The PDK used here is IHP SG13G2 with a modified .lib file: the timing, capacitance and power values were changed, while the .lef, .gds and wire RC files are unchanged. All results below are for the modified .lib, and differ from what the original PDK gives.

===== src/rtl/fir_mac_accumulator_if.sv =====
// Tap stream (sample/coeff per lane) into the FIR MAC accumulator and the decimated result out.
// master drives the tap stream; slave is the accumulator.
interface fir_mac_accumulator_if #(
  parameter int SAMPLE_SIZE = 16,
  parameter int COEFF_SIZE  = 16,
  parameter int MAC_NUM     = 1,
  parameter int OUT_SIZE    = 16
);
  logic                           in_valid;
  logic                           in_last;
  logic                           in_ch;
  logic [SAMPLE_SIZE*MAC_NUM-1:0] s_in;
  logic [COEFF_SIZE*MAC_NUM-1:0]  c_in;
  logic                           busy;
  logic                           y_valid;
  logic [OUT_SIZE-1:0]            y_out;
  logic                           y_ch;
  logic                           len_err;
  logic                           overrun;

  modport master (
    output in_valid, in_last, in_ch, s_in, c_in,
    input  busy, y_valid, y_out, y_ch, len_err, overrun
  );

  modport slave (
    input  in_valid, in_last, in_ch, s_in, c_in,
    output busy, y_valid, y_out, y_ch, len_err, overrun
  );
endinterface


===== src/rtl/fir_mac_accumulator.sv =====
// Per-lane multiply-accumulate over one decimation frame, lane reduction, round and saturate.
// Last tap at cycle T gives y_valid at T+MAC_NUM+3; taps offered during REDUCE/OUT are dropped and flagged.
module fir_mac_accumulator #(
  parameter int MAC_SIZE    = 255,
  parameter int COEFF_SIZE  = 16,
  parameter int SAMPLE_SIZE = 16,
  parameter int MAC_NUM     = 1,
  parameter int OUT_SIZE    = 16,
  parameter int SHIFT       = 15
) (
  input logic                  clk,
  input logic                  rst,
  fir_mac_accumulator_if.slave bus
);
  localparam int PROD_W = SAMPLE_SIZE + COEFF_SIZE;
  localparam int ACC_W  = PROD_W + $clog2(MAC_SIZE * MAC_NUM) + 1;
  localparam int TAP_W  = $clog2(MAC_SIZE) + 1;
  localparam int RED_W  = $clog2(MAC_NUM + 1);
  localparam int RSH    = (SHIFT > 0) ? SHIFT - 1 : 0;
  localparam logic signed [ACC_W:0] RND   = (ACC_W+1)'((SHIFT > 0) ? 1 : 0) << RSH;
  localparam logic signed [ACC_W:0] Y_MAX = {{(ACC_W+2-OUT_SIZE){1'b0}}, {(OUT_SIZE-1){1'b1}}};
  localparam logic signed [ACC_W:0] Y_MIN = {{(ACC_W+2-OUT_SIZE){1'b1}}, {(OUT_SIZE-1){1'b0}}};

  typedef enum logic [1:0] {S_IDLE, S_ACC, S_REDUCE, S_OUT} state_t;

  state_t                     state_q, state_d;
  logic [TAP_W-1:0]           tap_cnt_q, tap_cnt_d;
  logic [RED_W-1:0]           red_cnt_q, red_cnt_d;
  logic signed [PROD_W-1:0]   prod_q [MAC_NUM];
  logic signed [PROD_W-1:0]   prod_d [MAC_NUM];
  logic                       prod_vld_q, prod_vld_d;
  logic                       prod_first_q, prod_first_d;
  logic signed [ACC_W-1:0]    acc_q [MAC_NUM];
  logic signed [ACC_W-1:0]    acc_d [MAC_NUM];
  logic signed [ACC_W-1:0]    sum_q, sum_d;
  logic                       ch_q, ch_d;
  logic                       lerr_q, lerr_d;
  logic                       busy_q, busy_d;
  logic                       y_valid_q, y_valid_d;
  logic [OUT_SIZE-1:0]        y_out_q, y_out_d;
  logic                       y_ch_q, y_ch_d;
  logic                       len_err_q, len_err_d;
  logic                       overrun_q, overrun_d;

  logic                          take, first, at_max, last;
  logic signed [SAMPLE_SIZE-1:0] s_lane [MAC_NUM];
  logic signed [COEFF_SIZE-1:0]  c_lane [MAC_NUM];
  logic signed [ACC_W-1:0]       lane_acc;
  logic signed [ACC_W:0]         rounded, shifted;

  always_comb begin
    state_d      = state_q;
    tap_cnt_d    = tap_cnt_q;
    red_cnt_d    = red_cnt_q;
    prod_d       = prod_q;
    acc_d        = acc_q;
    prod_vld_d   = 1'b0;
    prod_first_d = 1'b0;
    sum_d        = sum_q;
    ch_d         = ch_q;
    lerr_d       = lerr_q;
    y_valid_d    = 1'b0;
    y_out_d      = y_out_q;
    y_ch_d       = y_ch_q;
    len_err_d    = len_err_q;
    overrun_d    = 1'b0;
    lane_acc     = '0;

    take   = bus.in_valid && (state_q == S_IDLE || state_q == S_ACC);
    first  = take && (state_q == S_IDLE);
    at_max = (tap_cnt_q == TAP_W'(MAC_SIZE - 1));
    last   = take && (bus.in_last || at_max);

    // Stage 1 registers products; stage 2 folds them in one cycle later, loading on a frame's first tap.
    for (int k = 0; k < MAC_NUM; k++) begin
      s_lane[k] = bus.s_in[k*SAMPLE_SIZE +: SAMPLE_SIZE];
      c_lane[k] = bus.c_in[k*COEFF_SIZE +: COEFF_SIZE];
      if (take) prod_d[k] = PROD_W'(s_lane[k]) * PROD_W'(c_lane[k]);
      if (prod_vld_q) acc_d[k] = prod_first_q ? ACC_W'(prod_q[k]) : acc_q[k] + ACC_W'(prod_q[k]);
      if (int'(red_cnt_q) == k + 1) lane_acc = acc_q[k];
    end

    if (take) begin
      prod_vld_d   = 1'b1;
      prod_first_d = first;
      if (first) ch_d = bus.in_ch;
      if (last) begin
        state_d   = S_REDUCE;
        tap_cnt_d = '0;
        red_cnt_d = '0;
        lerr_d    = bus.in_last ^ at_max;
      end else begin
        state_d   = S_ACC;
        tap_cnt_d = tap_cnt_q + TAP_W'(1);
      end
    end

    rounded = $signed({sum_q[ACC_W-1], sum_q}) + RND;
    shifted = rounded >>> SHIFT;

    // REDUCE step 0 waits for stage 2 to absorb the final tap, then lanes are summed in order.
    case (state_q)
      S_REDUCE: begin
        overrun_d = bus.in_valid;
        sum_d     = (red_cnt_q == '0) ? '0 : sum_q + lane_acc;
        if (red_cnt_q == RED_W'(MAC_NUM)) begin
          state_d   = S_OUT;
          red_cnt_d = '0;
        end else begin
          red_cnt_d = red_cnt_q + RED_W'(1);
        end
      end
      S_OUT: begin
        overrun_d = bus.in_valid;
        y_valid_d = 1'b1;
        y_ch_d    = ch_q;
        len_err_d = lerr_q;
        state_d   = S_IDLE;
        if (shifted > Y_MAX)      y_out_d = Y_MAX[OUT_SIZE-1:0];
        else if (shifted < Y_MIN) y_out_d = Y_MIN[OUT_SIZE-1:0];
        else                      y_out_d = shifted[OUT_SIZE-1:0];
      end
      default: ;
    endcase

    busy_d = first || (state_q != S_IDLE);
  end

  always_ff @(posedge clk) begin
    if (rst) begin
      state_q      <= S_IDLE;
      tap_cnt_q    <= '0;
      red_cnt_q    <= '0;
      prod_vld_q   <= 1'b0;
      prod_first_q <= 1'b0;
      sum_q        <= '0;
      ch_q         <= 1'b0;
      lerr_q       <= 1'b0;
      busy_q       <= 1'b0;
      y_valid_q    <= 1'b0;
      y_out_q      <= '0;
      y_ch_q       <= 1'b0;
      len_err_q    <= 1'b0;
      overrun_q    <= 1'b0;
      for (int k = 0; k < MAC_NUM; k++) begin
        prod_q[k] <= '0;
        acc_q[k]  <= '0;
      end
    end else begin
      state_q      <= state_d;
      tap_cnt_q    <= tap_cnt_d;
      red_cnt_q    <= red_cnt_d;
      prod_vld_q   <= prod_vld_d;
      prod_first_q <= prod_first_d;
      sum_q        <= sum_d;
      ch_q         <= ch_d;
      lerr_q       <= lerr_d;
      busy_q       <= busy_d;
      y_valid_q    <= y_valid_d;
      y_out_q      <= y_out_d;
      y_ch_q       <= y_ch_d;
      len_err_q    <= len_err_d;
      overrun_q    <= overrun_d;
      prod_q       <= prod_d;
      acc_q        <= acc_d;
    end
  end

  assign bus.busy    = busy_q;
  assign bus.y_valid = y_valid_q;
  assign bus.y_out   = y_out_q;
  assign bus.y_ch    = y_ch_q;
  assign bus.len_err = len_err_q;
  assign bus.overrun = overrun_q;
endmodule


===== src/flat_wrapper.sv =====
// flat-port wrapper written by rule: the top's interface ports become plain ports
module fir_mac_accumulator_flat 
#(
  parameter int MAC_SIZE    = 255,
  parameter int COEFF_SIZE  = 16,
  parameter int SAMPLE_SIZE = 16,
  parameter int MAC_NUM     = 1,
  parameter int OUT_SIZE    = 16,
  parameter int SHIFT       = 15
)
  (clk, rst, bus_in_valid, bus_in_last, bus_in_ch, bus_s_in, bus_c_in, bus_busy, bus_y_valid, bus_y_out, bus_y_ch, bus_len_err, bus_overrun);
  fir_mac_accumulator_if #(.SAMPLE_SIZE(SAMPLE_SIZE), .COEFF_SIZE(COEFF_SIZE), .MAC_NUM(MAC_NUM), .OUT_SIZE(OUT_SIZE)) bus_i ();
  input logic clk;
  input logic rst;
  input wire logic [$bits(bus_i.in_valid)-1:0] bus_in_valid;
  input wire logic [$bits(bus_i.in_last)-1:0] bus_in_last;
  input wire logic [$bits(bus_i.in_ch)-1:0] bus_in_ch;
  input wire logic [$bits(bus_i.s_in)-1:0] bus_s_in;
  input wire logic [$bits(bus_i.c_in)-1:0] bus_c_in;
  output wire logic [$bits(bus_i.busy)-1:0] bus_busy;
  output wire logic [$bits(bus_i.y_valid)-1:0] bus_y_valid;
  output wire logic [$bits(bus_i.y_out)-1:0] bus_y_out;
  output wire logic [$bits(bus_i.y_ch)-1:0] bus_y_ch;
  output wire logic [$bits(bus_i.len_err)-1:0] bus_len_err;
  output wire logic [$bits(bus_i.overrun)-1:0] bus_overrun;
  assign bus_i.in_valid = bus_in_valid;
  assign bus_i.in_last = bus_in_last;
  assign bus_i.in_ch = bus_in_ch;
  assign bus_i.s_in = bus_s_in;
  assign bus_i.c_in = bus_c_in;
  assign bus_busy = bus_i.busy;
  assign bus_y_valid = bus_i.y_valid;
  assign bus_y_out = bus_i.y_out;
  assign bus_y_ch = bus_i.y_ch;
  assign bus_len_err = bus_i.len_err;
  assign bus_overrun = bus_i.overrun;
  fir_mac_accumulator #(.MAC_SIZE(MAC_SIZE), .COEFF_SIZE(COEFF_SIZE), .SAMPLE_SIZE(SAMPLE_SIZE), .MAC_NUM(MAC_NUM), .OUT_SIZE(OUT_SIZE), .SHIFT(SHIFT)) u_core (.clk(clk), .rst(rst), .bus(bus_i));
endmodule

===== config.mk =====
export PLATFORM = ihp-sg13g2
export DESIGN_NAME = fir_mac_accumulator_flat
export DESIGN_NICKNAME = d
export VERILOG_FILES = /design/src/rtl/fir_mac_accumulator_if.sv /design/src/rtl/fir_mac_accumulator.sv /design/src/flat_wrapper.sv
export SDC_FILE = /design/constraint.sdc
export NUM_CORES = 1
export LEC_CHECK = 0
export BUFFER_PORTS_ARGS = -buffer_cell sg13g2_buf_4
export CORE_ASPECT_RATIO = 0.8
export CORE_MARGIN = 20
export CORE_UTILIZATION = 40
export CTS_CLUSTER_SIZE = 5
export DETAILED_ROUTE_END_ITERATION = 7
export LIB_FILES = /design/modified/sg13g2_stdcell_typ_1p20V_25C.lib
export RECOVER_POWER = 25
export REMOVE_ABC_BUFFERS = 1
export SYNTH_ARGS = -nofsm -noshare
export SYNTH_HDL_FRONTEND = slang
export SYNTH_SLANG_ARGS = --single-unit

===== constraint.sdc =====
create_clock -name clk -period 4.7 [get_ports clk]
set_input_delay 0.235 -clock clk [delete_from_list [all_inputs] [get_ports clk]]
set_output_delay 0.235 -clock clk [all_outputs]
set_load 0.01 [all_outputs]

===== ihp-sg13g2_excerpts/config.mk =====
# Excerpt of ihp-sg13g2/config.mk
# The design's config.mk overrides what is set with ?=.
export DONT_USE_CELLS += \
sg13g2_lgcp_1 \
sg13g2_sighold \
sg13g2_slgcp_1 \
sg13g2_dfrbp_2
export MIN_ROUTING_LAYER    ?= Metal2
export MAX_ROUTING_LAYER    ?= Metal5

===== ihp-sg13g2_excerpts/tech.lef =====
# Excerpt of ihp-sg13g2/lef/sg13g2_tech.lef
LAYER Metal1
  TYPE ROUTING ;
  DIRECTION HORIZONTAL ;
  PITCH 0.42 ;
  WIDTH 0.16 ;
END Metal1
LAYER Metal2
  TYPE ROUTING ;
  DIRECTION VERTICAL ;
  PITCH 0.48 ;
  WIDTH 0.20 ;
END Metal2
LAYER Metal3
  TYPE ROUTING ;
  DIRECTION HORIZONTAL ;
  PITCH 0.42 ;
  WIDTH 0.20 ;
END Metal3
LAYER Metal4
  TYPE ROUTING ;
  DIRECTION VERTICAL ;
  PITCH 0.48 ;
  WIDTH 0.20 ;
END Metal4
LAYER Metal5
  TYPE ROUTING ;
  DIRECTION HORIZONTAL ;
  PITCH 0.42 ;
  WIDTH 0.20 ;
END Metal5
# Excerpt of ihp-sg13g2/lef/sg13g2_stdcell.lef
SITE CoreSite
  CLASS CORE ;
  SIZE 0.48 BY 3.78 ;
END CoreSite

===== ihp-sg13g2_excerpts/setRC.tcl =====
# Excerpt of ihp-sg13g2/setRC.tcl
# Resistance in kohm and capacitance in pF, per um of wire. Final timing uses extracted values instead.
set_layer_rc -layer Metal2 -resistance 2.53519E-03 -capacitance 1.69121E-04
set_layer_rc -layer Metal3 -resistance 1.54329E-03 -capacitance 1.82832E-04
set_layer_rc -layer Metal4 -resistance 6.31424E-04 -capacitance 1.66454E-04
set_layer_rc -layer Metal5 -resistance 6.84051E-04 -capacitance 8.57431E-05
set_wire_rc -signal -resistance 2.07259E-03 -capacitance 1.73072E-04
set_wire_rc -clock -resistance 2.48603E-03 -capacitance 1.44812E-04

===== ihp-sg13g2_excerpts/modified/cells.lib =====
/* modified .lib: these are not the original PDK's values */
/* Excerpt of the modified library that the flow read. It holds, for a selection of cell families,
   the type with the most total area after synthesis (run 1). Some cells of the worst setup path
   after synthesis (run 1) are included. Delay tables are given for some arcs of that path, cut to
   the rows and columns near its slews and loads. Of an arc's conditions, only those that set its
   delay on the path are kept. Further tables are examples, with their first few index points only.
   Other cells, attributes and tables are omitted. */
/* /design/modified/sg13g2_stdcell_typ_1p20V_25C.lib (modified) */
library (sg13g2_stdcell_typ_1p20V_25C) {
  delay_model : table_lookup;
  capacitive_load_unit (1,pf);
  leakage_power_unit : "1pW";
  time_unit : "1ns";
  voltage_unit : "1V";
  nom_voltage : 1.2;
  power_lut_template (POWER_7x7ds1) {
    variable_1 : input_transition_time;
    variable_2 : total_output_net_capacitance;
  }
  lu_table_template (TIMING_DELAY_7x7ds1) {
    variable_1 : input_net_transition;
    variable_2 : total_output_net_capacitance;
  }
  power_lut_template (passive_POWER_7x1ds1) {
    variable_1 : input_transition_time;
  }
  cell (sg13g2_a21oi_1) {
    area : 9.072;
    cell_leakage_power : 186.598;
    pin (Y) {
      direction : "output";
      function : "!((A1*A2)+B1)";
    }
    pin (A1) {
      direction : "input";
      capacitance : 0.00319476;
    }
    pin (A2) {
      direction : "input";
      capacitance : 0.00323246;
    }
    pin (B1) {
      direction : "input";
      capacitance : 0.00305099;
    }
  }
  cell (sg13g2_a221oi_1) {
    area : 14.5152;
    pin (Y) {
      direction : "output";
      function : "!((A1*A2)+(B1*B2)+C1)";
      timing () {
        related_pin : "A1";
        timing_sense : negative_unate;
        timing_type : combinational;
        when : "(A2 * B1 * !B2 * !C1)";
        cell_rise (TIMING_DELAY_7x7ds1) {
          index_1 ("0.0186, 0.0966");
          index_2 ("0.001, 0.0234, 0.039");
          values ( \
            "0.109994, 0.316571, 0.458269", \
            "0.139191, 0.347934, 0.489984" \
          );
        }
      }
    }
    pin (A1) {
      direction : "input";
      capacitance : 0.00314454;
    }
    pin (A2) {
      direction : "input";
      capacitance : 0.00318262;
    }
    pin (B1) {
      direction : "input";
      capacitance : 0.0031;
    }
    pin (B2) {
      direction : "input";
      capacitance : 0.00320183;
    }
    pin (C1) {
      direction : "input";
      capacitance : 0.00302725;
    }
  }
  cell (sg13g2_and2_1) {
    area : 9.072;
    cell_leakage_power : 174.765;
    pin (X) {
      direction : "output";
      function : "(A*B)";
    }
    pin (A) {
      direction : "input";
      capacitance : 0.00249171;
    }
    pin (B) {
      direction : "input";
      capacitance : 0.0024854;
    }
  }
  cell (sg13g2_and4_1) {
    area : 14.5152;
    pin (X) {
      direction : "output";
      function : "(A*B*C*D)";
      timing () {
        related_pin : "A";
        timing_sense : positive_unate;
        timing_type : combinational;
        cell_rise (TIMING_DELAY_7x7ds1) {
          index_1 ("0.0966, 0.174");
          index_2 ("0.001, 0.0234");
          values ( \
            "0.162562, 0.256977", \
            "0.19032, 0.285771" \
          );
        }
      }
    }
    pin (A) {
      direction : "input";
      capacitance : 0.00232237;
    }
    pin (B) {
      direction : "input";
      capacitance : 0.00244587;
    }
    pin (C) {
      direction : "input";
      capacitance : 0.00244137;
    }
    pin (D) {
      direction : "input";
      capacitance : 0.00244917;
    }
  }
  cell (sg13g2_buf_1) {
    area : 7.2576;
    cell_leakage_power : 144.515;
    pin (X) {
      direction : "output";
      function : "A";
    }
    pin (A) {
      direction : "input";
      capacitance : 0.00255763;
    }
  }
  cell (sg13g2_buf_2) {
    area : 9.072;
    pin (X) {
      direction : "output";
      function : "A";
      timing () {
        related_pin : "A";
        timing_sense : positive_unate;
        timing_type : combinational;
        cell_rise (TIMING_DELAY_7x7ds1) {
          index_1 ("0.0186, 0.0966");
          index_2 ("0.001, 0.0468");
          values ( \
            "0.0515828, 0.116106", \
            "0.0860277, 0.151545" \
          );
        }
      }
    }
    pin (A) {
      direction : "input";
      capacitance : 0.00295976;
    }
  }
  cell (sg13g2_dfrbpq_1) {
    area : 48.9888;
    cell_leakage_power : 806.615;
    pin (Q) {
      direction : "output";
      function : "IQ";
      timing () {
        related_pin : "CLK";
        timing_sense : non_unate;
        timing_type : rising_edge;
        cell_rise (TIMING_DELAY_7x7ds1) {
          index_1 ("0.0186, 0.0966, 0.174");
          index_2 ("0.001, 0.0234, 0.039");
          values ( \
            "0.104729, 0.148443, 0.177464", \
            "0.129902, 0.174, 0.2031", \
            "0.1471, 0.191118, 0.22021" \
          );
        }
      }
    }
    pin (CLK) {
      direction : "input";
      capacitance : 0.00218805;
      internal_power () {
        rise_power (passive_POWER_7x1ds1) {
          index_1 ("0.0186, 0.0966, 0.174");
          values ( \
            "0.00773276, 0.00746235, 0.00748083" \
          );
        }
      }
    }
    pin (D) {
      direction : "input";
      capacitance : 0.0011215;
    }
    pin (RESET_B) {
      direction : "input";
      capacitance : 0.00401846;
    }
    ff (IQ,IQN) {
      clear : "RESET_B'";
      clocked_on : "CLK";
      next_state : "D";
    }
  }
  cell (sg13g2_inv_1) {
    area : 5.4432;
    cell_leakage_power : 112.776;
    pin (Y) {
      direction : "output";
      function : "!(A)";
      timing () {
        related_pin : "A";
        timing_sense : negative_unate;
        timing_type : combinational;
        cell_rise (TIMING_DELAY_7x7ds1) {
          index_1 ("0.0186, 0.0966");
          index_2 ("0.001, 0.0234, 0.039");
          values ( \
            "0.0156292, 0.0645216, 0.0973841", \
            "0.0302734, 0.096808, 0.13098" \
          );
        }
      }
    }
    pin (A) {
      direction : "input";
      capacitance : 0.0029248;
    }
  }
  cell (sg13g2_mux2_1) {
    area : 18.144;
    cell_leakage_power : 344.875;
    pin (X) {
      direction : "output";
      function : "(!S*A0)+(S*A1)";
      timing () {
        related_pin : "S";
        timing_sense : negative_unate;
        timing_type : combinational;
        when : "(A0 * !A1)";
        cell_fall (TIMING_DELAY_7x7ds1) {
          index_1 ("0.0186, 0.0966");
          index_2 ("0.001, 0.0234, 0.039");
          values ( \
            "0.099797, 0.147372, 0.173384", \
            "0.123834, 0.171358, 0.197457" \
          );
        }
      }
    }
    pin (A0) {
      direction : "input";
      capacitance : 0.0025303;
    }
    pin (A1) {
      direction : "input";
      capacitance : 0.002625;
    }
    pin (S) {
      direction : "input";
      capacitance : 0.00459578;
    }
  }
  cell (sg13g2_nand2_1) {
    area : 7.2576;
    cell_leakage_power : 85.3079;
    pin (Y) {
      direction : "output";
      function : "!(A*B)";
      timing () {
        related_pin : "B";
        timing_sense : negative_unate;
        timing_type : combinational;
        cell_fall (TIMING_DELAY_7x7ds1) {
          index_1 ("0.0186, 0.0966, 0.174");
          index_2 ("0.001, 0.0234");
          values ( \
            "0.0227896, 0.0833138", \
            "0.0388014, 0.107289", \
            "0.0480813, 0.127633" \
          );
        }
      }
      internal_power () {
        related_pin : "B";
        rise_power (POWER_7x7ds1) {
          index_1 ("0.0186, 0.0966, 0.174");
          index_2 ("0.001, 0.0234, 0.039");
          values ( \
            "0.00132352, 0.00142363, 0.00140688", \
            "0.00122002, 0.00133127, 0.00133479", \
            "0.00129895, 0.00128942, 0.0013146" \
          );
        }
      }
    }
    pin (A) {
      direction : "input";
      capacitance : 0.0031168;
    }
    pin (B) {
      direction : "input";
      capacitance : 0.00321637;
    }
  }
  cell (sg13g2_nor2_1) {
    area : 7.2576;
    cell_leakage_power : 87.0697;
    pin (Y) {
      direction : "output";
      function : "!(A+B)";
      timing () {
        related_pin : "A";
        timing_sense : negative_unate;
        timing_type : combinational;
        cell_rise (TIMING_DELAY_7x7ds1) {
          index_1 ("0.0186, 0.0966, 0.174");
          index_2 ("0.001, 0.0234");
          values ( \
            "0.0302025, 0.1245", \
            "0.0472396, 0.146909", \
            "0.056497, 0.166461" \
          );
        }
      }
    }
    pin (A) {
      direction : "input";
      capacitance : 0.00297987;
    }
    pin (B) {
      direction : "input";
      capacitance : 0.00286068;
    }
  }
  cell (sg13g2_o21ai_1) {
    area : 9.072;
    cell_leakage_power : 134.238;
    pin (Y) {
      direction : "output";
      function : "!((A1+A2)*B1)";
      timing () {
        related_pin : "A1";
        timing_sense : negative_unate;
        timing_type : combinational;
        cell_fall (TIMING_DELAY_7x7ds1) {
          index_1 ("0.0186, 0.0966");
          index_2 ("0.001, 0.0234");
          values ( \
            "0.0468061, 0.142798", \
            "0.0739443, 0.178321" \
          );
        }
      }
    }
    pin (A1) {
      direction : "input";
      capacitance : 0.00259609;
    }
    pin (A2) {
      direction : "input";
      capacitance : 0.00257226;
    }
    pin (B1) {
      direction : "input";
      capacitance : 0.00247142;
    }
  }
  cell (sg13g2_or2_1) {
    area : 9.072;
    cell_leakage_power : 130.98;
    pin (X) {
      direction : "output";
      function : "(A+B)";
      timing () {
        related_pin : "A";
        timing_sense : positive_unate;
        timing_type : combinational;
        cell_rise (TIMING_DELAY_7x7ds1) {
          index_1 ("0.0186, 0.0966, 0.174");
          index_2 ("0.001, 0.0234");
          values ( \
            "0.0411477, 0.0893089", \
            "0.0682772, 0.11682", \
            "0.0857728, 0.134951" \
          );
        }
      }
    }
    pin (A) {
      direction : "input";
      capacitance : 0.00204906;
    }
    pin (B) {
      direction : "input";
      capacitance : 0.00190661;
    }
  }
  cell (sg13g2_tiehi) {
    area : 7.2576;
    cell_leakage_power : 62.7114;
    pin (L_HI) {
      direction : "output";
      function : "1";
    }
  }
  cell (sg13g2_xnor2_1) {
    area : 14.5152;
    cell_leakage_power : 206.453;
    pin (Y) {
      direction : "output";
      function : "!(A^B)";
      timing () {
        related_pin : "A";
        timing_sense : positive_unate;
        timing_type : combinational;
        when : "B";
        cell_rise (TIMING_DELAY_7x7ds1) {
          index_1 ("0.0186, 0.0966");
          index_2 ("0.001, 0.0234");
          values ( \
            "0.0532351, 0.102859", \
            "0.0758543, 0.126197" \
          );
        }
      }
      internal_power () {
        related_pin : "B";
        rise_power (POWER_7x7ds1) {
          index_1 ("0.0186, 0.0966");
          index_2 ("0.001, 0.0234");
          values ( \
            "0.00532962, 0.00530747", \
            "0.0051037, 0.00520933" \
          );
        }
      }
    }
    pin (A) {
      direction : "input";
      capacitance : 0.00545314;
    }
    pin (B) {
      direction : "input";
      capacitance : 0.00493566;
    }
  }
}

# results with the modified .lib
[Use of the excerpt's cells after synthesis (run 1)]
Instances and area
  dfrbpq_1: count 151, area of all instances 7397.3 um2
  xnor2_1: count 441, area of all instances 6401.2 um2
  nand2_1: count 580, area of all instances 4209.4 um2
  o21ai_1: count 426, area of all instances 3864.7 um2
  buf_1: count 411, area of all instances 2982.9 um2
  nor2_1: count 380, area of all instances 2757.9 um2
  a21oi_1: count 297, area of all instances 2694.4 um2
  buf_2: count 104, area of all instances 943.5 um2
  and2_1: count 91, area of all instances 825.6 um2
  mux2_1: count 41, area of all instances 743.9 um2
  a221oi_1: count 51, area of all instances 740.3 um2
  inv_1: count 136, area of all instances 740.3 um2
  or2_1: count 72, area of all instances 653.2 um2
  and4_1: count 10, area of all instances 145.2 um2
  tiehi: count 1, area of all instances 7.3 um2
  types not in the excerpt (21): count 1127, area of all instances 13584.8 um2
  all cells: count 4319, area of all instances 48691.6 um2

[Slew, load and delay along the worst setup path after synthesis (run 1)]
OpenSTA, ideal clock, no wires.
Launch
  path type: input port to flip-flop
  arrival at the input port: 0.2350 ns
Arcs
  buf_8: timing arc A -> X, edges rise -> rise, input slew 0.0000 ns, fanout 5, load capacitance 0.0327 pF, arc delay 0.0545 ns, output arrival 0.2895 ns
  buf_16: timing arc A -> X, edges rise -> rise, input slew 0.0266 ns, fanout 10, load capacitance 0.0490 pF, arc delay 0.0638 ns, output arrival 0.3533 ns
  nand4_1: timing arc B -> Y, edges rise -> fall, input slew 0.0243 ns, fanout 1, load capacitance 0.0064 pF, arc delay 0.0752 ns, output arrival 0.4285 ns
  a21oi_2: timing arc A2 -> Y, edges fall -> rise, input slew 0.0705 ns, fanout 2, load capacitance 0.0080 pF, arc delay 0.0933 ns, output arrival 0.5218 ns
  and2_1: timing arc B -> X, edges rise -> rise, input slew 0.0679 ns, fanout 1, load capacitance 0.0030 pF, arc delay 0.1092 ns, output arrival 0.6309 ns
  buf_2: timing arc A -> X, edges rise -> rise, input slew 0.0312 ns, fanout 3, load capacitance 0.0106 pF, arc delay 0.0706 ns, output arrival 0.7016 ns
  mux2_1: timing arc S -> X, edges rise -> fall, input slew 0.0313 ns, fanout 1, load capacitance 0.0049 pF, arc delay 0.1120 ns, output arrival 0.8136 ns
  xor2_1: timing arc B -> X, edges fall -> rise, input slew 0.0294 ns, fanout 5, load capacitance 0.0170 pF, arc delay 0.1091 ns, output arrival 0.9227 ns
  xnor2_1: timing arc A -> Y, edges rise -> fall, input slew 0.1232 ns, fanout 4, load capacitance 0.0134 pF, arc delay 0.1046 ns, output arrival 1.0273 ns
  a221oi_1: timing arc A1 -> Y, edges fall -> rise, input slew 0.0759 ns, fanout 1, load capacitance 0.0023 pF, arc delay 0.1436 ns, output arrival 1.1709 ns
  and4_1: timing arc A -> X, edges rise -> rise, input slew 0.1021 ns, fanout 1, load capacitance 0.0044 pF, arc delay 0.1787 ns, output arrival 1.3496 ns
  buf_4: timing arc A -> X, edges rise -> rise, input slew 0.0508 ns, fanout 3, load capacitance 0.0086 pF, arc delay 0.0867 ns, output arrival 1.4364 ns
  [... 14 more ...]
  o21ai_1: timing arc A2 -> Y, edges rise -> fall, input slew 0.0839 ns, fanout 1, load capacitance 0.0031 pF, arc delay 0.0691 ns, output arrival 2.8313 ns
  nand2_1: timing arc A -> Y, edges fall -> rise, input slew 0.0413 ns, fanout 3, load capacitance 0.0093 pF, arc delay 0.0357 ns, output arrival 2.8670 ns
  a221oi_1: timing arc B1 -> Y, edges rise -> fall, input slew 0.0355 ns, fanout 1, load capacitance 0.0024 pF, arc delay 0.0605 ns, output arrival 2.9275 ns
  o21ai_1: timing arc A2 -> Y, edges fall -> rise, input slew 0.0661 ns, fanout 1, load capacitance 0.0030 pF, arc delay 0.0918 ns, output arrival 3.0193 ns
  buf_2: timing arc A -> X, edges rise -> rise, input slew 0.0740 ns, fanout 3, load capacitance 0.0116 pF, arc delay 0.0910 ns, output arrival 3.1104 ns
  o21ai_1: timing arc A2 -> Y, edges rise -> fall, input slew 0.0345 ns, fanout 1, load capacitance 0.0032 pF, arc delay 0.0542 ns, output arrival 3.1646 ns
  a21oi_1: timing arc A1 -> Y, edges fall -> rise, input slew 0.0478 ns, fanout 2, load capacitance 0.0056 pF, arc delay 0.0868 ns, output arrival 3.2514 ns
  o21ai_1: timing arc A1 -> Y, edges rise -> fall, input slew 0.0782 ns, fanout 1, load capacitance 0.0032 pF, arc delay 0.0775 ns, output arrival 3.3289 ns
  a21oi_1: timing arc A2 -> Y, edges fall -> rise, input slew 0.0454 ns, fanout 1, load capacitance 0.0055 pF, arc delay 0.0940 ns, output arrival 3.4229 ns
  xnor2_1: timing arc A -> Y, edges rise -> rise, input slew 0.0778 ns, fanout 1, load capacitance 0.0033 pF, arc delay 0.0756 ns, output arrival 3.4986 ns
  nand2_1: timing arc B -> Y, edges rise -> fall, input slew 0.0466 ns, fanout 1, load capacitance 0.0032 pF, arc delay 0.0347 ns, output arrival 3.5333 ns
  a21oi_1: timing arc A2 -> Y, edges fall -> rise, input slew 0.0262 ns, fanout 1, load capacitance 0.0011 pF, arc delay 0.0601 ns, output arrival 3.5934 ns
At the end point
  arrival: 3.5934 ns
  data required time: 4.6158 ns
  path slack: 1.0224 ns

# results with the modified .lib
==> impl_metrics.csv, run 1 <==
group,metric,value,unit
power,power.density,188,mW/mm^2
synthesis,synth_cells,4319,
die,die_x,430,microns
place,placed_cells,4256,
die,core_area,0.119,sq mm
timing,final-max-slew-violation-count,0,
clock_tree,clkLatencyLatePin,280,ps
critical_path,start_kind,"input port",
critical_path,slowest_stage,"nor4_1",
timing,slew_headroom,82.2,%
final_layout,area_growth,1.48,%
place,dp_hpwl,80300,microns
clock_tree,numCtsBuffers,49,
detailed_routing,drc_errors,0,
global_routing,grt_start_max_net_pins,17,
detailed_routing,drt_wl_total,97400,microns
detailed_routing,routed-wl-metal3,48800,microns
detailed_routing,drtAntennaViolNets,0,
global_routing,grt_pass1_wl,157000,microns
synthesis,synthTopCellsByArea,"dfrbpq_1, xnor2_1, nand2_1",
timing,grt_setup_unrepaired,"no",
outcome,violations,"max-fanout violations",
outcome,outcome,"complete, but fails checks",
final_layout,diodes,0,
global_routing,antenna_found_initial,0,
final_layout,finalNonFillerCells,4314,
clock_tree,clk_pin_slew,20,ps
run,drv_cap,0,
detailed_routing,highest_layer,"Metal5",
timing,fin_setup_tns,0,ps
die,taps,0,
synthesis,ys_seq_elements,151,
place,io_buffers,57,
synthesis,yosysUniqueCellTypes,36,
global_routing,grt_pass1_vias,26500,
clock_tree,cts_hold_buf,0,
timing,hold_violations,0,
timing,worst_pin_slew,447,ps
synthesis,synthTopCellsByCount,"nand2_1, xnor2_1, o21ai_1",
place,place_area,0.0473,sq mm
detailed_routing,vias,26900,
clock_tree,postCtsSetupRepairBufs,0,
power,irDropWorstVdd,8.98,mV
critical_path,slowest_delay,330,ps
clock_tree,clkSinkCount,151,
detailed_routing,metal2Wirelength,46000,microns
die,ios,58,
clock_tree,ctsRootBufferMaster,"buf_16",
synthesis,seq_area_frac_synth,15.2,%
power,p_leak,5030,nW
die,rows,81,
final_layout,fin_area,0.0494,sq mm
timing,post-route-period-util,87.7,%
critical_path,worst_setup_path_end_kind,"register",
detailed_routing,wl_metal4,2600,microns
final_layout,utilization,41.4,%
critical_path,worstPathRequired,4890,ps
timing,skew,7.83,ps
detailed_routing,drt_iter0_markers,1336,
die,dieArea,0.151,sq mm
die,start_util,40.8,%
global_routing,grt_use_total,8.17,%
critical_path,cp_max_fo,8,
timing,fmax,243,MHz
synthesis,synth.top_cell.area_share,15.2,%
clock_tree,cts_tree,"done",
critical_path,crit_path_frequent_cell,"o21ai_1",
clock_tree,cts_resized,0,
synthesis,yosys.cell_count.top_type,"nand2_1",
detailed_routing,drt_first_pass_iters,5,
synthesis,syn_area,0.0487,sq mm
die,die_h,352,microns
global_routing,grt_overflow,0,
final_layout,finalNetCount,4344,
detailed_routing,post_drt_wl_per_cell,22.6,microns
final_layout,fillerInstances,7742,
synthesis,syn_avg_cell_area,11.3,sq um
critical_path,worstPathArrival,4310,ps
critical_path,worstSetupPathType,"input port to register",
clock_tree,cts.htree.levels,5,
critical_path,reg2reg_depth,29,
synthesis,synth_ff_type,"dfrbpq_1",
timing,setup_viol,0,
worst_hold_path,min_path_type,"input port to register",
worst_hold_path,hold_depth,3,
timing,drv_fanout,1,
clock_tree,cts_buffer_depth,3,
place,globalplace.congestion,0.469,
final_layout,drive_gt1_share,2.43,%
timing,post-route-min-period,4120,ps
synthesis,yosys.area.top_type,"dfrbpq_1",
timing,whs,110,ps
synthesis,yosysWarnings,1,
detailed_routing,vias_per_cell,6.24,
[cells in the final DEF (no fill, tap or decap), types with 2 or more instances in the layout]
cell           instances
a21o_1               125
a21oi_1              297
a21oi_2                8
a221oi_1              51
a22oi_1              183
and2_1                91
and3_1                25
and4_1                10
buf_1                347
buf_16                49
buf_2                  8
buf_4                 35
dfrbpq_1             151
dlygate4sd2_1          5
inv_1                136
mux2_1                41
nand2_1              580
nand2_2                2
nand2b_1              86
nand3_1              119
nand3b_1              16
nand4_1               94
nor2_1               380
nor2b_1               29
nor3_1               125
nor4_1                24
o21ai_1              426
or2_1                 72
or3_1                 15
or4_1                  3
tiehi                151
xnor2_1              441
xor2_1               186
[path summary, 6_finish.rpt]
path / to / slack, ps / startpoint
max: u_core.prod_q[31] / 580 / bus_s_in[3]
min: u_core.prod_first_q / 110 / bus_in_valid
max reg2reg: u_core.acc_q[40] / 620 / u_core.acc_q[2]
min reg2reg: u_core.bus.y_out[5] / 190 / u_core.bus.y_out[5]
[cells by family after synthesis]
| group | after synthesis | synth area share (%) |
|---|---|---|
| xor gates and xnor gates | 627 | 18.7 |
| DFF | 151 | 15.2 |
| buffers and inverters | 736 | 13.4 |
| muxes | 41 | 1.53 |
| other | 1 | 0.0149 |
| and+or+nand+nor | 1673 | 28.6 |
| AOI/OAI and AO/OA | 1090 | 22.6 |
[registers in the layout, summed over array words and instances (netlist names), 2 cells and up]
| register | flops |
|---|---|
| u_core.acc_q | 41 |
| u_core.sum_q | 41 |
| u_core.prod_q | 32 |
| u_core.bus.y_out | 16 |
| u_core.tap_cnt_q | 9 |
| u_core.state_q | 2 |
[stage by stage]
stage               power, mW  setup slack, ps
floorplan                6.38             1080
global placement         7.68              388
detailed placement       7.80              317
CTS                      9.31              620
global route             10.3              147
finish                   9.31              579
[worst max-delay path: cells and delay by family]
kind / cells / cell delay (ps)
AOI/OAI and AO/OA: 16 / 2340
and+or+nand+nor: 12 / 1440
buffers and inverters: 2 / 220
xor gates and xnor gates: 1 / 70
[per-layer routing]
metal   up-vias  global-route usage, %
Metal3      484                   15.1
Metal5        -                      0
Metal4        2                 0.0528
Metal2    12200                   17.7
Metal1    14300                      -
[area by class of cell]
| cell class | instances | area (sq um) | area share [%] |
|---|---|---|---|
| multi-input cells | 3431 | 34800 | 70.4 |
| flip-flops and latches | 151 | 7400 | 15.0 |
| repair buffers | 386 | 3110 | 6.29 |
| clock buffers | 58 | 2290 | 4.63 |
| tie cells | 151 | 1100 | 2.22 |
| inverters | 137 | 748 | 1.51 |
[power breakdown]
group	switching [mW]	total (mW)	internal (mW)
Clock	0.567	1.47	0.903
Combinational	4.28	6.34	2.06
Sequential	0.117	1.49	1.37
Power figures use the tool's default switching activity.
==> run 2, diff against run 1 <==
--- a/config.mk
+++ b/config.mk
@@ -12,7 +12,7 @@
 export CTS_CLUSTER_SIZE = 5
 export DETAILED_ROUTE_END_ITERATION = 7
 export LIB_FILES = /design/modified/sg13g2_stdcell_typ_1p20V_25C.lib
-export RECOVER_POWER = 25
+export RECOVER_POWER = 50
 export REMOVE_ABC_BUFFERS = 1
 export SYNTH_ARGS = -nofsm -noshare
 export SYNTH_HDL_FRONTEND = slang
# results with the modified .lib
==> run 2 against run 1 <==
Compared with the run above: setup slack lost 53 ps; register-to-register slack hardly changed; the run still ends with max-fanout violations unresolved; maximum frequency fell by 1.3%; design area about the same; largest power group unchanged; critical endpoint unchanged; combinational power about the same; cell count did not move; sequential power hardly changed; first-iteration DRC count increased by 0.15%; sequential share of layout area barely moved.
==> impl_metrics.csv, run 2 (synthesis results as in run 1) <==
group,metric,value,unit
outcome,outcome,"complete, but fails checks",
outcome,violations,"max-fanout violations",
global_routing,grt_pass1_vias,26500,
die,taps,0,
critical_path,worstSetupPathType,"input port to register",
critical_path,regToRegSetupSlack,620,ps
global_routing,grt_use_total,8.17,%
critical_path,slowest_stage,"a221oi_1",
timing,fin_setup_tns,0,ps
detailed_routing,drtAntennaViolNets,0,
detailed_routing,highest_layer,"Metal5",
timing,drv_fanout,1,
timing,post-route-min-period,4170,ps
clock_tree,clkLatencyLatePin,280,ps
final_layout,fillerInstances,7743,
critical_path,r2r_end,"u_core.acc_q[40]",
global_routing,antenna_found_initial,0,
final_layout,area_growth,1.46,%
critical_path,start_kind,"input port",
detailed_routing,vias,26900,
detailed_routing,drc_errors,0,
run,drv_cap,0,
die,die_x,430,microns
clock_tree,clk_pin_slew,20,ps
clock_tree,ctsRootBufferMaster,"buf_16",
global_routing,grt_start_max_net_pins,17,
timing,fmax,240,MHz
final_layout,drive_gt1_share,2.41,%
place,io_buffers,57,
critical_path,timing.rr.start,"u_core.acc_q[2]",
timing,hold_violations,0,
die,ios,58,
critical_path,crit_end,"u_core.prod_q[31]",
detailed_routing,wl_metal4,2620,microns
place,dp_hpwl,80300,microns
final_layout,diodes,0,
final_layout,mostFrequentLayoutCells,"nand2_1, xnor2_1, o21ai_1",
clock_tree,cts_resized,0,
clock_tree,postCtsSetupRepairBufs,0,
die,rows,81,
global_routing,grt_pass1_wl,157000,microns
critical_path,worst_setup_path_end_kind,"register",
clock_tree,cts_tree,"done",
power,power.density,188,mW/mm^2
clock_tree,cts_hold_buf,0,
final_layout,largestRegisters,"u_core.acc_q x41, u_core.sum_q x41, u_core.prod_q x32",
place,globalplace.congestion,0.469,
power,p_leak,5030,nW
timing,skew,7.83,ps
die,die_h,352,microns
critical_path,reg2reg_depth,29,
critical_path,crit_family,"compound AO/OA/AOI/OAI gates",
timing,whs,110,ps
detailed_routing,drt_iter0_markers,1338,
timing,grt_setup_unrepaired,"no",
critical_path,path_depth,32,
clock_tree,clkSinkCount,151,
power,power.total,9.31,mW
die,core_area,0.119,sq mm
critical_path,cp_max_fo,8,
detailed_routing,routed-wl-metal3,48800,microns
timing,worst_pin_slew,447,ps
detailed_routing,drt_first_pass_iters,4,
detailed_routing,metal2Wirelength,46000,microns
clock_tree,cts.htree.levels,5,
critical_path,worst-path-buf-inv,3,
die,dieArea,0.151,sq mm
timing,post-route-period-util,88.8,%
detailed_routing,vias_per_cell,6.24,
critical_path,crit_start,"bus_s_in[0]",
clock_tree,cts_buffer_depth,3,
final_layout,utilization,41.4,%
worst_hold_path,min_path_type,"input port to register",
detailed_routing,drt_wl_total,97400,microns
timing,final-max-slew-violation-count,0,
clock_tree,numCtsBuffers,49,
worst_hold_path,hold_depth,3,
timing,setup_viol,0,
power,irDropWorstVdd,8.98,mV
final_layout,final_common_cell,"nand2_1",
critical_path,worstPathArrival,4360,ps
final_layout,finalNetCount,4344,
die,start_util,40.8,%
critical_path,slowest_delay,310,ps
detailed_routing,post_drt_wl_per_cell,22.6,microns
timing,slew_headroom,82.2,%
critical_path,worstPathRequired,4890,ps
global_routing,grt_overflow,0,
==> run 2: cell count changes in the layout (fill, tap and decap cells not counted) <==
cell   previous run  this run
buf_1           347       348
buf_4            35        34
==> run 2: layout make-up <==
| cell class | count | area (sq um) | share of cell area, % |
|---|---|---|---|
| clock buffer | 58 | 2290 | 4.63 |
| inverter | 137 | 748 | 1.51 |
| multi-input combinational | 3431 | 34800 | 70.4 |
| sequential | 151 | 7400 | 15.0 |
| tie | 151 | 1100 | 2.22 |
| timing repair buffer | 386 | 3100 | 6.27 |
==> run 2: worst min-delay path by stage <==
stage,end,slack [ps],from
CTS,u_core.sum_q[12],80,rst
detailed placement,u_core.bus.y_out[15],190,u_core.bus.y_out[15]
global placement,u_core.bus.y_out[15],180,u_core.bus.y_out[15]
global route,u_core.prod_first_q,80,bus_in_valid
floorplan,u_core.bus.y_out[15],190,u_core.bus.y_out[15]
finish,u_core.prod_first_q,110,bus_in_valid
==> run 2: per-stage QoR <==
step	setup slack [ps]	instance area [sq um]	cells
3_3_place_gp	388	47300	4256
4_1_cts	620	49500	4314
5_1_grt	147	49400	4314
2_1_floorplan	1080	44000	3870
3_5_place_dp	317	47300	4256
6_report	526	49400	4314
==> run 2: worst reg2reg max path: cells and delay by family (launching register included) <==
| kind | cells | stage delay (ps) |
|---|---|---|
| AOI/OAI and AO/OA | 18 | 2640 |
| buffers and inverters | 1 | 130 |
| DFF | 1 | 150 |
| and+or+nand+nor | 10 | 1060 |
==> run 2: per-layer routing <==
layer   global-route usage (%)  vias to the layer above
Metal1                       -                    14300
Metal2                    17.7                    12200
Metal3                    15.1                      485
Metal4                  0.0528                        2
Metal5                       0                        -
==> run 2: power breakdown <==
| part | switching [mW] | internal, mW |
|---|---|---|
| sequential | 0.117 | 1.37 |
| combinational | 4.28 | 2.06 |
| clock | 0.567 | 0.903 |
| total | 4.97 | 4.33 |
==> run 3, diff against run 2 <==
--- a/config.mk
+++ b/config.mk
@@ -12,7 +12,6 @@
 export CTS_CLUSTER_SIZE = 5
 export DETAILED_ROUTE_END_ITERATION = 7
 export LIB_FILES = /design/modified/sg13g2_stdcell_typ_1p20V_25C.lib
-export RECOVER_POWER = 50
 export REMOVE_ABC_BUFFERS = 1
 export SYNTH_ARGS = -nofsm -noshare
 export SYNTH_HDL_FRONTEND = slang
# results with the modified .lib
==> run 3 against run 2 <==
Compared with the run above: maximum frequency grew 1.3%; hold slack got worse by 12 ps; die area stayed put; wire length about the same; via count hardly changed; the flow still finishes with violations (max-fanout violations); clock-buffer cell count stayed put; sequential share of layout area about the same; total power hardly changed; non-clock buffer count stayed put.
==> impl_metrics.csv, run 3 (synthesis results as in run 1) <==
group,metric,value,unit
clock_tree,postCtsSetupRepairBufs,0,
global_routing,grt_overflow,0,
die,rows,81,
clock_tree,cts_tree,"done",
timing,worst_pin_slew,447,ps
die,die_h,352,microns
global_routing,grt_pass1_wl,157000,microns
clock_tree,cts_resized,0,
timing,fmax,243,MHz
place,io_buffers,57,
clock_tree,numCtsBuffers,49,
clock_tree,cts.htree.levels,5,
timing,fin_setup_tns,0,ps
critical_path,worst_setup_path_end_kind,"register",
critical_path,worstPathRequired,4890,ps
die,die_x,430,microns
critical_path,crit_path_frequent_cell,"o21ai_1",
clock_tree,clkSinkCount,151,
final_layout,final_common_cell,"nand2_1",
final_layout,mostFrequentLayoutCells,"nand2_1, xnor2_1, o21ai_1",
timing,final-max-slew-violation-count,0,
detailed_routing,drc_errors,0,
critical_path,r2r_end,"u_core.acc_q[40]",
detailed_routing,drt_iter0_markers,1341,
final_layout,drive_gt1_share,2.94,%
timing,whs,97.4,ps
clock_tree,ctsRootBufferMaster,"buf_16",
final_layout,largestRegisters,"u_core.acc_q x41, u_core.sum_q x41, u_core.prod_q x32",
global_routing,grt_start_max_net_pins,17,
final_layout,fillerInstances,7731,
power,p_leak,5030,nW
final_layout,fin_area,0.0495,sq mm
detailed_routing,post_drt_wl_per_cell,22.6,microns
worst_hold_path,min_path_type,"input port to register",
place,globalplace.congestion,0.469,
timing,setup_viol,0,
critical_path,timing.rr.start,"u_core.acc_q[2]",
place,place_area,0.0473,sq mm
global_routing,grt_use_total,8.17,%
global_routing,antenna_found_initial,0,
timing,drv_fanout,1,
power,irDropWorstVdd,8.98,mV
detailed_routing,vias,26900,
die,taps,0,
place,dp_hpwl,80300,microns
critical_path,reg2reg_depth,29,
critical_path,regToRegSetupSlack,620,ps
die,start_util,40.8,%
clock_tree,clk_pin_slew,20,ps
detailed_routing,drt_wl_total,97400,microns
timing,post-route-period-util,87.7,%
critical_path,worstSetupPathType,"input port to register",
run,drv_cap,0,
die,core_area,0.119,sq mm
power,power.density,188,mW/mm^2
clock_tree,cts_hold_buf,0,
die,ios,58,
worst_hold_path,hold_start,"rst",
detailed_routing,drtAntennaViolNets,0,
global_routing,grt_pass1_vias,26500,
critical_path,worstPathArrival,4310,ps
timing,skew,8.29,ps
clock_tree,clkLatencyLatePin,280,ps
clock_tree,cts_buffer_depth,3,
critical_path,start_kind,"input port",
die,dieArea,0.151,sq mm
detailed_routing,drt_first_pass_iters,4,
final_layout,finalNonFillerCells,4314,
critical_path,cp_max_fo,8,
final_layout,area_growth,1.73,%
final_layout,utilization,41.5,%
outcome,outcome,"complete, but fails checks",
detailed_routing,vias_per_cell,6.24,
place,placed_cells,4256,
final_layout,finalNetCount,4344,
timing,hold_violations,0,
worst_hold_path,hold_depth,2,
worst_hold_path,hold-path-endpoint,"u_core.sum_q[14]",
timing,post-route-min-period,4120,ps
outcome,violations,"max-fanout violations",
timing,slew_headroom,82.2,%
final_layout,diodes,0,
critical_path,slowest_delay,330,ps
critical_path,slowest_stage,"nor4_1",
timing,grt_setup_unrepaired,"no",
-- run 3: final cells by class --
| cell class | instances | area (sq um) | area share [%] |
|---|---|---|---|
| tie | 151 | 1100 | 2.21 |
| clock buffer | 58 | 2290 | 4.62 |
| sequential | 151 | 7400 | 14.9 |
| multi-input combinational | 3431 | 34800 | 70.2 |
| inverter | 137 | 748 | 1.51 |
| timing repair buffer | 386 | 3230 | 6.52 |
-- run 3: stage by stage --
step           total power, mW  setup slack (ps)
2_1_floorplan             6.38              1080
3_5_place_dp              7.80               317
4_1_cts                   9.31               620
3_3_place_gp              7.68               388
6_report                  9.31               579
5_1_grt                   10.3               147
-- run 3: worst max-delay path by stage --
stage / startpoint / to / cells after the start
after detailed placement: bus_s_in[3] / u_core.prod_q[31] / 31
after global routing: u_core.acc_q[2] / u_core.acc_q[40] / 29
final: bus_s_in[3] / u_core.prod_q[31] / 31
after floorplan: bus_c_in[8] / u_core.prod_q[31] / 29
after CTS: bus_s_in[3] / u_core.prod_q[31] / 31
after global placement: bus_s_in[2] / u_core.prod_q[31] / 31
-- run 3: where the power goes --
| group | switching, mW | internal (mW) |
|---|---|---|
| sequential | 0.117 | 1.37 |
| combinational | 4.28 | 2.06 |
| clock | 0.568 | 0.903 |
| total | 4.97 | 4.34 |
-- run 3: layer usage --
layer	part of all wire [%]	up-vias	track usage (%)	wire length (microns)
Metal5	0.016	-	0	16
Metal4	2.7	2	0.0528	2590
Metal3	50	461	15.1	48700
Metal2	47	12200	17.7	46000
Metal1	-	14300	-	-
-- run 3: worst max-delay path: cells and delay by family --
family          cells  cell delay [ps]
xor+xnor            1               70
compound gates     16             2340
simple gates       12             1440
buf+inv             2              220
